==> config.mk <==
export PLATFORM = asap7
export DESIGN_NAME = face_selector
export DESIGN_NICKNAME = d
export VERILOG_FILES = /design/src/rtl/face_selector.sv
export SDC_FILE = /design/constraint.sdc
export NUM_CORES = 1
export LEC_CHECK = 0
export BUFFER_PORTS_ARGS = -buffer_cell BUFx2_ASAP7_75t_R
export CORE_AREA = 1 1 8.7 8.9
export CORNER = BC
export DETAILED_ROUTE_END_ITERATION = 10
export DIE_AREA = 0 0 9.7 9.9
export GPL_TIMING_DRIVEN = 0
export MAX_ROUTING_LAYER = M5
export PLACE_DENSITY = 0.79
export SYNTH_ARGS = -nofsm -noshare
export SYNTH_HDL_FRONTEND = slang
export SYNTH_SLANG_ARGS = --single-unit
==> constraint.sdc <==
# times in ps, capacitances in fF
create_clock -name clk -period 410 [get_ports clk]
set_input_delay 0 -clock clk [delete_from_list [all_inputs] [get_ports clk]]
set_output_delay 0 -clock clk [all_outputs]
set_load 5 [all_outputs]
==> src/rtl/face_selector.sv <==
// face_selector: turns the pet's status levels into the face index for the
// 16x2 LCD custom-character painter. A committed face is held for a minimum
// time so the slow repaint is not thrashed. The death face is sticky and
// bypasses the hold.
// Optional idle blink: define FACE_SEL_BLINK_EN to build the blink timer and
// the BLINK state. Without it, blinking is tied low and face 8 never appears.
`timescale 1ns/1ps

module face_selector #(
   parameter int QUANTITY_CUSTOM_CHAR = 9,
   parameter int LEVEL_W              = 3,
   parameter int LOW_THRESH           = 2,
   parameter int HIGH_THRESH          = 6,
   parameter int HOLD_CYCLES          = 50_000_000,
   parameter int BLINK_PERIOD         = 150_000_000,
   parameter int BLINK_LEN            = 12_500_000
) (
   input  logic                                    clk,
   input  logic                                    reset,
   input  logic [LEVEL_W-1:0]                      hunger_lvl,
   input  logic [LEVEL_W-1:0]                      energy_lvl,
   input  logic [LEVEL_W-1:0]                      happy_lvl,
   input  logic [LEVEL_W-1:0]                      health_lvl,
   input  logic                                    sleeping,
   input  logic                                    dead,
   output logic [$clog2(QUANTITY_CUSTOM_CHAR)-1:0] face_idx,
   output logic                                    face_changed,
   output logic                                    blinking
);

   localparam int FACE_W = $clog2(QUANTITY_CUSTOM_CHAR);

   localparam logic [FACE_W-1:0] FACE_NEUTRAL = FACE_W'(0);
   localparam logic [FACE_W-1:0] FACE_HAPPY   = FACE_W'(1);
   localparam logic [FACE_W-1:0] FACE_SAD     = FACE_W'(2);
   localparam logic [FACE_W-1:0] FACE_HUNGRY  = FACE_W'(3);
   localparam logic [FACE_W-1:0] FACE_TIRED   = FACE_W'(4);
   localparam logic [FACE_W-1:0] FACE_SLEEP   = FACE_W'(5);
   localparam logic [FACE_W-1:0] FACE_SICK    = FACE_W'(6);
   localparam logic [FACE_W-1:0] FACE_DEAD    = FACE_W'(7);

   localparam logic [LEVEL_W-1:0] LOW_LVL  = LEVEL_W'(LOW_THRESH);
   localparam logic [LEVEL_W-1:0] HIGH_LVL = LEVEL_W'(HIGH_THRESH);

   localparam int                HOLD_W    = (HOLD_CYCLES > 1) ? $clog2(HOLD_CYCLES) : 1;
   localparam logic [HOLD_W-1:0] HOLD_LOAD = HOLD_W'(HOLD_CYCLES - 1);

   typedef enum logic [1:0] {
      ST_SHOW,
      ST_READY,
      ST_BLINK
   } state_t;

   state_t              r_state;
   state_t              w_state_nxt;
   logic [FACE_W-1:0]   r_face_idx;
   logic [FACE_W-1:0]   w_face_nxt;
   logic                r_face_chg;
   logic [HOLD_W-1:0]   r_hold_cnt;
   logic [HOLD_W-1:0]   w_hold_nxt;
   logic [FACE_W-1:0]   r_cand_q;
   logic [FACE_W-1:0]   w_cand;
   logic                r_dead_lat;

`ifdef FACE_SEL_BLINK_EN
   localparam int                 BLINK_W    = $clog2(BLINK_PERIOD);
   localparam logic [BLINK_W-1:0] BLINK_LAST = BLINK_W'(BLINK_PERIOD - 1);
   localparam logic [BLINK_W-1:0] WIN_START  = BLINK_W'(BLINK_PERIOD - BLINK_LEN);

   logic [BLINK_W-1:0] r_blink_cnt;
   logic               w_window;

   // Free-running blink timer, wraps at BLINK_PERIOD-1.
   always_ff @(posedge clk) begin
      if (!reset) begin
         r_blink_cnt <= '0;
      end else if (r_blink_cnt == BLINK_LAST) begin
         r_blink_cnt <= '0;
      end else begin
         r_blink_cnt <= r_blink_cnt + BLINK_W'(1);
      end
   end

   assign w_window = (r_blink_cnt >= WIN_START);
   assign blinking = (r_state == ST_BLINK);
`else
   logic w_unused_blink_cfg;

   assign w_unused_blink_cfg = (BLINK_PERIOD > BLINK_LEN);
   assign blinking           = 1'b0;
`endif

   // Priority map from status levels to the candidate face.
   always_comb begin
      w_cand = FACE_NEUTRAL;
      if (r_dead_lat || dead) begin
         w_cand = FACE_DEAD;
      end else if (sleeping) begin
         w_cand = FACE_SLEEP;
      end else if (health_lvl <= LOW_LVL) begin
         w_cand = FACE_SICK;
      end else if (hunger_lvl <= LOW_LVL) begin
         w_cand = FACE_HUNGRY;
      end else if (energy_lvl <= LOW_LVL) begin
         w_cand = FACE_TIRED;
      end else if (happy_lvl <= LOW_LVL) begin
         w_cand = FACE_SAD;
      end else if (happy_lvl >= HIGH_LVL) begin
         w_cand = FACE_HAPPY;
      end
   end

   // Sticky death latch and registered candidate.
   always_ff @(posedge clk) begin
      if (!reset) begin
         r_dead_lat <= 1'b0;
         r_cand_q   <= FACE_NEUTRAL;
      end else begin
         r_dead_lat <= r_dead_lat | dead;
         r_cand_q   <= w_cand;
      end
   end

   // Next-state, next-face and hold-counter decisions; the death override
   // is checked ahead of the per-state rules so it bypasses any hold.
   always_comb begin
      w_state_nxt = r_state;
      w_face_nxt  = r_face_idx;
      w_hold_nxt  = r_hold_cnt;
      if (r_cand_q == FACE_DEAD && r_face_idx != FACE_DEAD) begin
         w_face_nxt  = r_cand_q;
         w_hold_nxt  = HOLD_LOAD;
         w_state_nxt = ST_SHOW;
      end else begin
         case (r_state)
            ST_SHOW: begin
               if (r_hold_cnt == '0) begin
                  w_state_nxt = ST_READY;
               end else begin
                  w_hold_nxt = r_hold_cnt - HOLD_W'(1);
               end
            end
            ST_READY: begin
               if (r_cand_q != r_face_idx) begin
                  w_face_nxt  = r_cand_q;
                  w_hold_nxt  = HOLD_LOAD;
                  w_state_nxt = ST_SHOW;
`ifdef FACE_SEL_BLINK_EN
               end else if (w_window && r_face_idx == FACE_NEUTRAL) begin
                  w_face_nxt  = FACE_W'(8);
                  w_state_nxt = ST_BLINK;
`endif
               end
            end
`ifdef FACE_SEL_BLINK_EN
            ST_BLINK: begin
               if (r_cand_q != FACE_NEUTRAL) begin
                  w_face_nxt  = r_cand_q;
                  w_hold_nxt  = HOLD_LOAD;
                  w_state_nxt = ST_SHOW;
               end else if (!w_window) begin
                  w_face_nxt  = FACE_NEUTRAL;
                  w_state_nxt = ST_READY;
               end
            end
`endif
            default: begin
               w_state_nxt = ST_SHOW;
            end
         endcase
      end
   end

   // State, face and hold registers; face_changed flags any value change.
   always_ff @(posedge clk) begin
      if (!reset) begin
         r_state    <= ST_SHOW;
         r_face_idx <= FACE_NEUTRAL;
         r_face_chg <= 1'b0;
         r_hold_cnt <= HOLD_LOAD;
      end else begin
         r_state    <= w_state_nxt;
         r_face_idx <= w_face_nxt;
         r_face_chg <= (w_face_nxt != r_face_idx);
         r_hold_cnt <= w_hold_nxt;
      end
   end

   assign face_idx     = r_face_idx;
   assign face_changed = r_face_chg;

endmodule

==> flow_metrics.py, run 1 <==
metrics = {
    "floorplan": {
        "die_h_um": 9.900,
        "ios": 22,
        "die_x_um": 9.700,
        "coreArea_um2": 57.97,
        "rows": 28,
        "die-area_um2": 96.03,
        "start_util_pct": 54.58,
    },
    "clock_network": {
        "h-tree-depth": 2,
        "numCtsBuffers": 5,
        "cts_tree": "done",
        "clock-root-buffer": "BUFx2",
        "ctsResizeCount": 0,
        "insertion_delay_ps": 38,
        "clockBufferDepth": 2,
        "postCtsSetupRepairBufs": 0,
        "clk_pin_slew_ps": 23,
        "numClockSinks": 36,
    },
    "placed_design": {
        "dp_hpwl_um": 435,
        "finalWeightedCongestion": 0.5953,
        "io_buffers": 20,
    },
    "final_layout": {
        "layout_commonest_cell": "BUFx2",
        "drive_gt1_share_pct": 33.11,
        "fill_cells": 304,
        "diodes": 0,
        "most-common-layout-cells": "BUFx2, DFFHQNx1, INVx1",
        "syn_to_final_growth_pct": 14.75,
        "num-nets-final": 308,
    },
    "grt": {
        "grt_overflow": 0,
        "use_m3_pct": 15.84,
        "grt_use_m2_pct": 16.46,
        "grt_use_m4_pct": 2.150,
        "grt_max_degree": 11,
        "grt_usage_pct": 9.859,
        "grt_pass1_wl_um": 957,
        "grt_pass1_vias": 2208,
        "grt_most_used_layer": "M2",
    },
    "pwr": {
        "p_int_w": 0.0001806,
        "max-vdd-ir-drop_mv": 1.428,
        "clkPwrFrac_pct": 29.1,
        "switching_power_w": 0.00006300,
        "p_total_w": 0.0002437,
        "comb_power_share_pct": 14.5,
        "p_sw_share_pct": 25.85,
        "seqPwrFrac_pct": 56.4,
        "leakagePower_nw": 22.06,
        "power.density_nw_per_um2": 6712,
    },
    "critical_path": {
        "cp.arrival_ps": 249,
        "cp-start-kind": "flip-flop",
        "cpPeakStageDelay_ps": 56,
        "crit_path_max_fanout": 10,
        "crit_required_ps": 441,
        "r2r_setup_slack_ps": 191,
        "worstSetupPathType": "flip-flop to flip-flop",
        "cp_num_cells": 6,
        "crit_buf_inv": 1,
        "end_kind": "flip-flop",
        "critical-path-slowest-cell": "DFFHQNx1",
        "rr_worst_depth": 6,
        "crit_chain": "AND5x2 > AND4x2 > AO21x2 > BUFx6f > AND2x4 > AO221x2",
        "cp_top_family": "simple AND/OR/NAND/NOR gates",
    },
    "synthesis": {
        "netlist_area_um2": 31.64,
        "synthDistinctLibCells": 37,
        "synth.yosys.seq_area_share_pct": 33.18,
        "ys_warn_count": 1,
        "avgSynthCellArea_um2": 0.1256,
        "ys_seq_elements": 36,
        "syn_nets": 268,
        "synthCells": 252,
    },
    "routing": {
        "drtAntennaViolNets": 0,
        "firstDrtPassIters": 4,
        "vias_per_cell": 7.006,
        "drt-wirelength-per-cell_um": 1.688,
        "routed_wl_um": 589,
        "routed-via-count": 2445,
        "drc_errors": 0,
        "drtIter0Drc": 74,
    },
    "flow_run": {
        "drv_cap": 0,
    },
    "timing": {
        "slew_viol_final": 0,
        "finClkSkew_ps": 3.641,
        "slew_headroom_pct": 84.84,
        "worst_pin_slew_ps": 48.50,
        "fmax_mhz": 4576,
        "setup_tns_ps": 0,
        "period_share_pct": 53.30,
        "rsz0062_at_grt": "false",
        "hold_violations": 0,
        "period_needed_ps": 218.5,
        "setup-violations-final": 0,
    },
    "min_path": {
        "hp-class": "input port to flip-flop",
        "worstHoldPathCells": 5,
    },
    "run_status": {
        "status": "complete, no violations",
    },
}
Yosys cell counts (all sizes together):
| library cell | number | share of area, % |
|---|---|---|
| DFFHQN | 36 | 33 |
| INV | 34 | 4.7 |
| AND4 | 22 | 7.2 |
| NAND2 | 20 | 5.5 |
| AND2 | 13 | 3.8 |
| BUF | 13 | 3.6 |
| AND3 | 12 | 3.3 |
| AO21 | 12 | 3.4 |
| AO32 | 12 | 4.4 |
| OA21 | 11 | 3.5 |
| NOR2 | 10 | 2.8 |
| AND5 | 7 | 3.7 |
| AOI21 | 7 | 2.6 |
| OR3 | 6 | 1.7 |
| AOI22 | 5 | 2.3 |
| XNOR2 | 5 | 2.5 |
| OA211 | 4 | 1.5 |
| AO221 | 3 | 1.4 |
| AO22 | 3 | 1.2 |
| OAI21 | 3 | 1.1 |
| AOI221 | 2 | 1.3 |
| NAND3 | 2 | 1.0 |
| OR4 | 2 | 0.65 |
| XOR2 | 2 | 1.0 |
| AO31 | 1 | 0.74 |
| AOI211 | 1 | 0.55 |
| NOR3 | 1 | 0.51 |
| OR2 | 1 | 0.28 |
| OR5 | 1 | 0.37 |
| TIELO | 1 | 0.14 |
worst reg2reg max path, stage delays in order (launching register included):
cell,delay [ps]
DFFHQNx1,56
AND5x2,43
AND4x2,36
AO21x2,20
BUFx6f,15
AND2x4,17
AO221x2,24
stage by stage:
step,utilization (%),hold slack [ps],cell area (um2),setup slack [ps],std cells
final,62.63,1.784,36.30,191.5,349
after global routing,62.63,0.8412,36.30,186.7,349
after CTS,62.63,0.3010,36.30,192.6,349
after detailed placement,59.91,19.42,34.73,190.1,328
after global placement,59.91,19.34,34.73,190.0,328
after floorplan,-,5.140,31.64,202.1,252
flip-flops by register name, summed over array words and instances, names as in the netlist:
| name | count |
|---|---|
| r_hold_cnt | 26 |
| face_idx | 4 |
| r_cand_q | 3 |
| face_changed | 1 |
| r_dead_lat | 1 |
| r_state | 1 |
final cells by class:
cell class	count	area (um2)	area share [%]
Clock buffer	8	0.6269	1.727
Multi-Input combinational cell	168	18.46	50.84
Tie cell	1	0.04374	0.1205
Inverter	34	1.487	4.096
Tap cell	56	1.633	4.498
Timing Repair Buffer	33	2.406	6.627
Sequential cell	36	10.50	28.92
Buffer	13	1.152	3.173
cells by family after synthesis:
| family | after synthesis | synth area share, % |
|---|---|---|
| AND/OR/NAND/NOR | 97 | 30.74 |
| buffers and inverters | 47 | 8.341 |
| other | 1 | 0.1382 |
| AO/OA/AOI/OAI | 64 | 24.06 |
| flip-flops | 36 | 33.18 |
| XOR/XNOR | 7 | 3.548 |
path summary, 6_finish.rpt:
kind	from	end
min reg2reg	r_hold_cnt[25]	r_hold_cnt[25]
min	dead	r_cand_q[1]
max	r_hold_cnt[5]	r_hold_cnt[8]
max reg2reg	r_hold_cnt[5]	r_hold_cnt[8]
repair_timing:
action / CTS / global route
setup endpoints to repair: 0 / 0
hold buffers: 13 / 0
endpoints found under the hold margin: 6 / 0
metal layers:
metal / vias up / part of all wire, % / wire (um)
M7: - / 0 / 0
M1: 991 / - / -
M4: 15 / 10 / 59
M3: 149 / 50 / 294
M2: 1290 / 38 / 221
M5: 0 / 2.2 / 13
M6: 0 / 0 / 0
power by group through the flow:
stage | clock network, W | registers (W) | logic (W)
floorplan | 0 | 0.000143 | 0.0000254
global route | 0.0000756 | 0.000138 | 0.0000367
global placement | 0 | 0.000143 | 0.0000318
finish | 0.0000709 | 0.000138 | 0.0000353
detailed placement | 0 | 0.000143 | 0.0000319
CTS | 0.0000722 | 0.000137 | 0.0000350
(Power assumes the default switching activity.)
==> run 2, diff against run 1 <==
--- a/config.mk
+++ b/config.mk
@@ -5,11 +5,12 @@
 export SDC_FILE = /design/constraint.sdc
 export NUM_CORES = 1
 export LEC_CHECK = 0
+export ABC_AREA = 1
 export BUFFER_PORTS_ARGS = -buffer_cell BUFx2_ASAP7_75t_R
-export CORE_AREA = 1 1 8.7 8.9
+export CORE_AREA = 1 1 9.4 9.6
 export CORNER = BC
 export DETAILED_ROUTE_END_ITERATION = 10
-export DIE_AREA = 0 0 9.7 9.9
+export DIE_AREA = 0 0 10.4 10.6
 export GPL_TIMING_DRIVEN = 0
 export MAX_ROUTING_LAYER = M5
 export PLACE_DENSITY = 0.79
==> constraint.sdc (replaced) <==
# times in ps, capacitances in fF
create_clock -name clk -period 210 [get_ports clk]
set_input_delay 0 -clock clk [delete_from_list [all_inputs] [get_ports clk]]
set_output_delay 0 -clock clk [all_outputs]
set_load 5 [all_outputs]
==> run 2 against run 1 <==
- total power rose by 110%
- sequential power rose by 95%
- utilization rose by 3.8 points
- clock skew rose by 0.40 ps
- global-route usage rose by 0.97 points
- combinational power rose by 120%
- critical endpoint is now r_hold_cnt[9]
- worst hold slack improved by 0.072 ps
- first-iteration DRC count fell by 74%
- maximum frequency rose by 7.2%
- sequential cell count did not move
- largest cell class unchanged
==> flow_metrics.py, run 2 <==
metrics = {
    "run_status": {
        "status": "complete, no violations",
    },
    "final_layout": {
        "drive_gt1_share_pct": 33.50,
        "layout_commonest_cell": "NAND2x1",
        "most-common-layout-cells": "NAND2x1, INVx1, BUFx2",
        "seq_area_um2": 10.63,
        "syn_to_final_growth_pct": 22.36,
        "largest_reg_flops": 26,
        "multi_input_area_um2": 24.80,
        "num-nets-final": 424,
        "max_flop_register": "r_hold_cnt",
        "diodes": 0,
        "final_cell_count_no_fill": 471,
        "fill_cells": 366,
        "final_area_um2": 46.51,
    },
    "routing": {
        "routed_wl_um": 737,
        "wl_m4_um": 41,
        "drtIter0Drc": 19,
        "vias_per_cell": 5.994,
        "routed-via-count": 2823,
        "firstDrtPassIters": 4,
        "drt-wirelength-per-cell_um": 1.565,
        "drc_errors": 0,
        "drtAntennaViolNets": 0,
        "route.m3.wl_um": 412,
        "drt-m2-wl_um": 267,
    },
    "critical_path": {
        "reg2reg_from": "r_hold_cnt[16]",
        "critical-path-slowest-cell": "DFFHQNx2",
        "cpPeakStageDelay_ps": 50,
        "r2r_setup_slack_ps": 6,
        "reg2reg_to": "r_hold_cnt[9]",
        "crit_chain": "NAND2x2 > NOR2x1 > NAND2x1 > NOR2x1 > AOI21x1 > NOR2x2 > BUFx6f > INVx6 > NAND2x1 > AOI21x1",
        "cp_top_family": "simple AND/OR/NAND/NOR gates",
        "worstSetupPathType": "flip-flop to flip-flop",
        "crit_required_ps": 238,
        "rr_worst_depth": 10,
        "crit_buf_inv": 2,
        "crit_path_max_fanout": 8,
        "cp.arrival_ps": 231,
        "critPathLaunch": "r_hold_cnt[16]",
        "end_kind": "flip-flop",
        "cp-start-kind": "flip-flop",
    },
    "floorplan": {
        "die-area_um2": 110.2,
        "ios": 22,
        "rows": 31,
        "die_h_um": 10.60,
        "die_x_um": 10.40,
        "coreArea_um2": 70.06,
        "start_util_pct": 54.26,
    },
    "synthesis": {
        "syn_nets": 349,
        "ys_warn_count": 1,
        "netlist_area_um2": 38.01,
        "ys_seq_elements": 36,
        "synthTopCellsByCount": "NAND2x1, INVx1, NOR2x1, DFFHQNx1, AOI21x1",
        "yosys-top-cells-area": "DFFHQNx1, NAND2x1, NOR2x1, AOI21x1, OAI21x1",
        "yosysTopAreaCellShare_pct": 27.62,
        "synthFlopType": "DFFHQNx1",
        "synth_area_leader_cell": "DFFHQNx1",
        "avgSynthCellArea_um2": 0.1141,
        "synth.yosys.seq_area_share_pct": 27.62,
        "synthCells": 333,
        "synthDistinctLibCells": 25,
        "synth_most_common_cell": "NAND2x1",
        "async_reset_ff_share_pct": 0,
    },
    "clock_network": {
        "cts_tree": "done",
        "numClockSinks": 36,
        "h-tree-depth": 2,
        "clock-root-buffer": "BUFx2",
        "insertion_delay_ps": 39,
        "clk_pin_slew_ps": 26,
        "numCtsBuffers": 5,
        "clockBufferDepth": 2,
    },
    "grt": {
        "grt_overflow": 0,
        "grt_usage_pct": 10.83,
        "grt_pass1_wl_mm": 1.187,
        "grt_pass1_vias": 2760,
        "grt_max_degree": 12,
    },
    "timing": {
        "worst_slack_ps": 6.221,
        "fmax_mhz": 4907,
        "slew_viol_final": 0,
        "hold_violations": 0,
        "finClkSkew_ps": 4.038,
        "period_needed_ps": 203.8,
        "period_share_pct": 97.04,
        "setup-violations-final": 0,
        "worst_pin_slew_ps": 57.95,
        "slew_headroom_pct": 81.89,
    },
    "placed_design": {
        "finalWeightedCongestion": 0.5833,
        "dp_cells": 415,
        "post-place-ws_ps": -48.73,
        "dp_hpwl_um": 524.5,
        "dpl_cell_area_um2": 41.31,
        "io_buffers": 20,
    },
    "pwr": {
        "max-vdd-ir-drop_mv": 3.297,
        "power.density_nw_per_um2": 11030,
        "leakagePower_nw": 31.51,
    },
    "min_path": {
        "worstHoldPathCells": 6,
        "worstHoldStart": "energy_lvl[2]",
        "hold_end": "r_cand_q[0]",
        "hp-class": "input port to flip-flop",
    },
    "flow_run": {
        "drv_cap": 0,
    },
}
-- run 2: cell count changes after synthesis, sizes merged, moves of 6 or more --
cell	delta
NAND3	+6
AND4	-22
NOR2	+38
INV	+15
AND5	-7
AOI21	+21
OR3	-6
AO32	-12
NAND2	+51
OAI21	+21
-- run 2: metrics by stage --
step                      utilization [%]  hold slack (ps)  setup TNS (ps)  power [W]
after global placement              58.96            18.24           -1017  0.0003447
after detailed placement            58.96            18.24           -1088  0.0003453
final                               66.39            1.856               0  0.0005130
after CTS                           64.95           0.9217               0  0.0005113
after floorplan                         -           0.5461          -541.7  0.0003307
after global routing                66.39            1.320         -0.1739  0.0005246
-- run 2: worst reg2reg max path: stages (launching register included) --
cell	delay (ps)
DFFHQNx2	50
NAND2x2	14
NOR2x1	15
NAND2x1	18
NOR2x1	12
AOI21x1	18
NOR2x2	15
BUFx6f	19
INVx6	13
NAND2x1	9
AOI21x1	9
-- run 2: how the worst max path moves through the flow --
stage / end / slack (ps) / cells past startpoint
after CTS: r_hold_cnt[9] / 1 / 10
after floorplan: r_hold_cnt[13] / -27 / 10
after global placement: r_hold_cnt[20] / -46 / 10
after detailed placement: r_hold_cnt[20] / -49 / 10
after global routing: r_hold_cnt[24] / -0.2 / 10
final: r_hold_cnt[9] / 6 / 10
-- run 2: where the power goes --
part           leakage (nW)  switching, W   total, W  internal, W
clock                 0.538     0.0000929   0.000166    0.0000730
sequential             5.42    0.00000633   0.000269     0.000263
combinational          25.6     0.0000406  0.0000777    0.0000371
total                  31.5      0.000140   0.000513     0.000373
-- run 2: repair_timing --
item                                   4_1_cts  5_1_grt
gates resized for setup                      8        8
pin swaps                                    6        6
hold buffers                                15        0
endpoints found under the hold margin        9        0
setup buffers                               25        8
setup endpoints to repair                   27       15
-- run 2: cell families after synthesis --
| kind of cell | count (synthesis) | share of synthesized area (%) |
|---|---|---|
| and+or+nand+nor | 156 | 39.16 |
| AOI/OAI and AO/OA | 78 | 23.36 |
| buffers and inverters | 57 | 7.633 |
| DFF | 36 | 27.62 |
| xor gates and xnor gates | 5 | 2.110 |
| other | 1 | 0.1151 |
-- run 2: per-layer routing --
layer / GRT usage, % / up-vias / part of all wire, %
M1: - / 1197 / -
M2: 16.68 / 1508 / 36
M3: 19.34 / 100 / 56
M4: 1.851 / 18 / 5.6
M5: 1.963 / 0 / 2.2
M6: - / 0 / 0
M7: - / - / 0
-- run 2: final cells by class --
cell class | count | area share [%]
multi-input combinational | 239 | 53.32
sequential | 36 | 22.85
timing repair buffer | 68 | 11.82
inverter | 49 | 4.828
tap | 62 | 3.887
buffer | 8 | 1.599
clock buffer | 7 | 1.442
clock inverter | 1 | 0.1567
tie | 1 | 0.09404
==> run 3, diff against run 2 <==
==> constraint.sdc (replaced) <==
# times in ps, capacitances in fF
create_clock -name clk -period 240 [get_ports clk]
set_input_delay 0 -clock clk [delete_from_list [all_inputs] [get_ports clk]]
set_output_delay 0 -clock clk [all_outputs]
set_load 5 [all_outputs]
==> run 3 against run 2 <==
- die area stayed put
- routed wire length shrank 5.7%
- utilization is 1.6 points lower
- clock power rose by 20%
- maximum frequency down 11%
- sequential share of layout area grew 0.48 points
- first-iteration DRC count increased to 2.8 times the previous value
- non-clock buffer count shrank 12
==> flow_metrics.py, run 3 (synthesized netlist as in run 2, its figures left out) <==
metrics = {
    "grt": {
        "grt_use_m2_pct": 15.63,
        "grt_overflow": 0,
        "use_m3_pct": 18.77,
        "grt_use_m4_pct": 2.250,
        "grt_pass1_vias": 2650,
        "grt_most_used_layer": "M3",
        "grt_pass1_wl_mm": 1.143,
        "grt_usage_pct": 10.37,
        "grt_max_degree": 13,
    },
    "timing": {
        "slew_headroom_pct": 75.25,
        "setup-violations-final": 0,
        "slew_viol_final": 0,
        "holdWs_ps": 4.951,
        "hold_violations": 0,
        "setup_tns_ps": 0,
        "period_share_pct": 95.85,
        "fmax_mhz": 4347,
        "worst_slack_ps": 9.970,
        "worst_pin_slew_ps": 79.19,
        "period_needed_ps": 230.0,
        "rsz0062_at_grt": "false",
        "finClkSkew_ps": 4.089,
    },
    "floorplan": {
        "die_h_um": 10.60,
        "ios": 22,
        "rows": 31,
        "coreArea_um2": 70.06,
        "start_util_pct": 54.26,
        "die_x_um": 10.40,
        "die-area_um2": 110.2,
    },
    "flow_run": {
        "drv_cap": 0,
    },
    "min_path": {
        "hold_end": "r_cand_q[1]",
        "hp-class": "input port to flip-flop",
        "worstHoldStart": "health_lvl[0]",
        "worstHoldPathCells": 6,
    },
    "clock_network": {
        "clock-root-buffer": "BUFx2",
        "clk_pin_slew_ps": 29,
        "insertion_delay_ps": 40,
        "cts_tree": "done",
        "clockBufferDepth": 2,
        "numClockSinks": 36,
        "numCtsBuffers": 5,
        "h-tree-depth": 2,
    },
    "critical_path": {
        "crit_chain": "NAND2x1 > NOR2x1 > NAND2x2 > NOR2x2 > AOI21x1 > NOR2x2 > BUFx6f > INVx5 > NAND2x1 > AOI21x1",
        "crit_required_ps": 269,
        "crit_buf_inv": 2,
        "cpPeakStageDelay_ps": 50,
        "cp_top_family": "simple AND/OR/NAND/NOR gates",
        "worstSetupPathType": "flip-flop to flip-flop",
        "reg2reg_from": "r_hold_cnt[6]",
        "end_kind": "flip-flop",
        "reg2reg_to": "r_hold_cnt[9]",
        "critical-path-slowest-cell": "DFFHQNx2",
        "cp.arrival_ps": 259,
        "cp-start-kind": "flip-flop",
        "crit_path_max_fanout": 10,
        "rr_worst_depth": 10,
        "r2r_setup_slack_ps": 10,
    },
    "final_layout": {
        "num-nets-final": 412,
        "syn_to_final_growth_pct": 19.37,
        "layout_commonest_cell": "NAND2x1",
        "diodes": 0,
        "max_flop_register": "r_hold_cnt",
        "final_cell_count_no_fill": 459,
        "drive_gt1_share_pct": 29.72,
        "fill_cells": 341,
        "most-common-layout-cells": "NAND2x1, BUFx2, INVx1",
        "largest_reg_flops": 26,
        "final_area_um2": 45.37,
    },
    "routing": {
        "routed_wl_um": 695,
        "drtAntennaViolNets": 0,
        "firstDrtPassIters": 3,
        "drtIter0Drc": 54,
        "drc_errors": 0,
        "vias_per_cell": 5.991,
        "routed-via-count": 2750,
        "drt-wirelength-per-cell_um": 1.514,
    },
    "placed_design": {
        "dp_hpwl_um": 508.9,
        "io_buffers": 20,
        "post-place-ws_ps": -18.44,
        "finalWeightedCongestion": 0.6207,
        "dpl_cell_area_um2": 41.29,
        "dp_cells": 415,
    },
    "pwr": {
        "power.density_nw_per_um2": 11060,
        "leakagePower_nw": 29.81,
        "max-vdd-ir-drop_mv": 5.720,
    },
    "run_status": {
        "status": "complete, no violations",
    },
}
-- run 3: layer usage --
layer  wire (um)  vias to the layer above
M7             0                        -
M6             0                        0
M5             8                        0
M4            38                        9
M3           389                       88
M2           259                     1480
M1             -                     1173
-- run 3: what timing repair did --
action / CTS / global route
hold buffers: 17 / 0
setup buffers: 4 / 15
cloned: 0 / 0
hold endpoints to repair: 9 / 0
pin swaps: 1 / 5
endpoints found under the setup margin: 20 / 15
resized for setup: 1 / 4
-- run 3: worst max-delay path by stage --
| stage | startpoint | endpoint | slack (ps) | depth (start not counted) |
|---|---|---|---|---|
| 3_5_place_dp | r_hold_cnt[0] | r_hold_cnt[15] | -18 | 10 |
| 3_3_place_gp | r_hold_cnt[0] | r_hold_cnt[12] | -17 | 10 |
| 2_1_floorplan | r_hold_cnt[0] | r_hold_cnt[13] | 0.8 | 10 |
| 5_1_grt | r_hold_cnt[6] | r_hold_cnt[11] | 1 | 10 |
| 4_1_cts | r_hold_cnt[6] | r_hold_cnt[9] | 0.3 | 10 |
| 6_report | r_hold_cnt[6] | r_hold_cnt[9] | 10 | 10 |
-- run 3: report_power, final --
part / internal, W / switching, W
logic: 0.0000310 / 0.0000349
clock network: 0.000114 / 0.0000862
registers: 0.000230 / 0.00000529
total: 0.000375 / 0.000126
-- run 3: worst min-delay path, stage by stage --
cell and delay (ps):
BUFx2 11, AOI21x1 7, AOI211x1 8, OA21x2 16, BUFx2 12, NOR2x1 6
-- run 3: area by class of cell --
cell class / count / area, um2 / area share, %
Tap cell: 62 / 1.808 / 3.985
Clock buffer: 7 / 1.035 / 2.281
Buffer: 8 / 0.6707 / 1.478
Timing Repair Buffer: 56 / 4.359 / 9.608
Tie cell: 1 / 0.04374 / 0.09640
Clock inverter: 1 / 0.07290 / 0.1607
Multi-Input combinational cell: 239 / 24.57 / 54.15
Inverter: 49 / 2.231 / 4.916
Sequential cell: 36 / 10.59 / 23.33
-- run 3: per-stage QoR --
stage | utilization (%) | total power (W)
CTS | 62.81 | 0.0005020
floorplan | - | 0.0002894
finish | 64.77 | 0.0005017
global placement | 58.94 | 0.0003010
detailed placement | 58.94 | 0.0003017
global route | 64.77 | 0.0005113
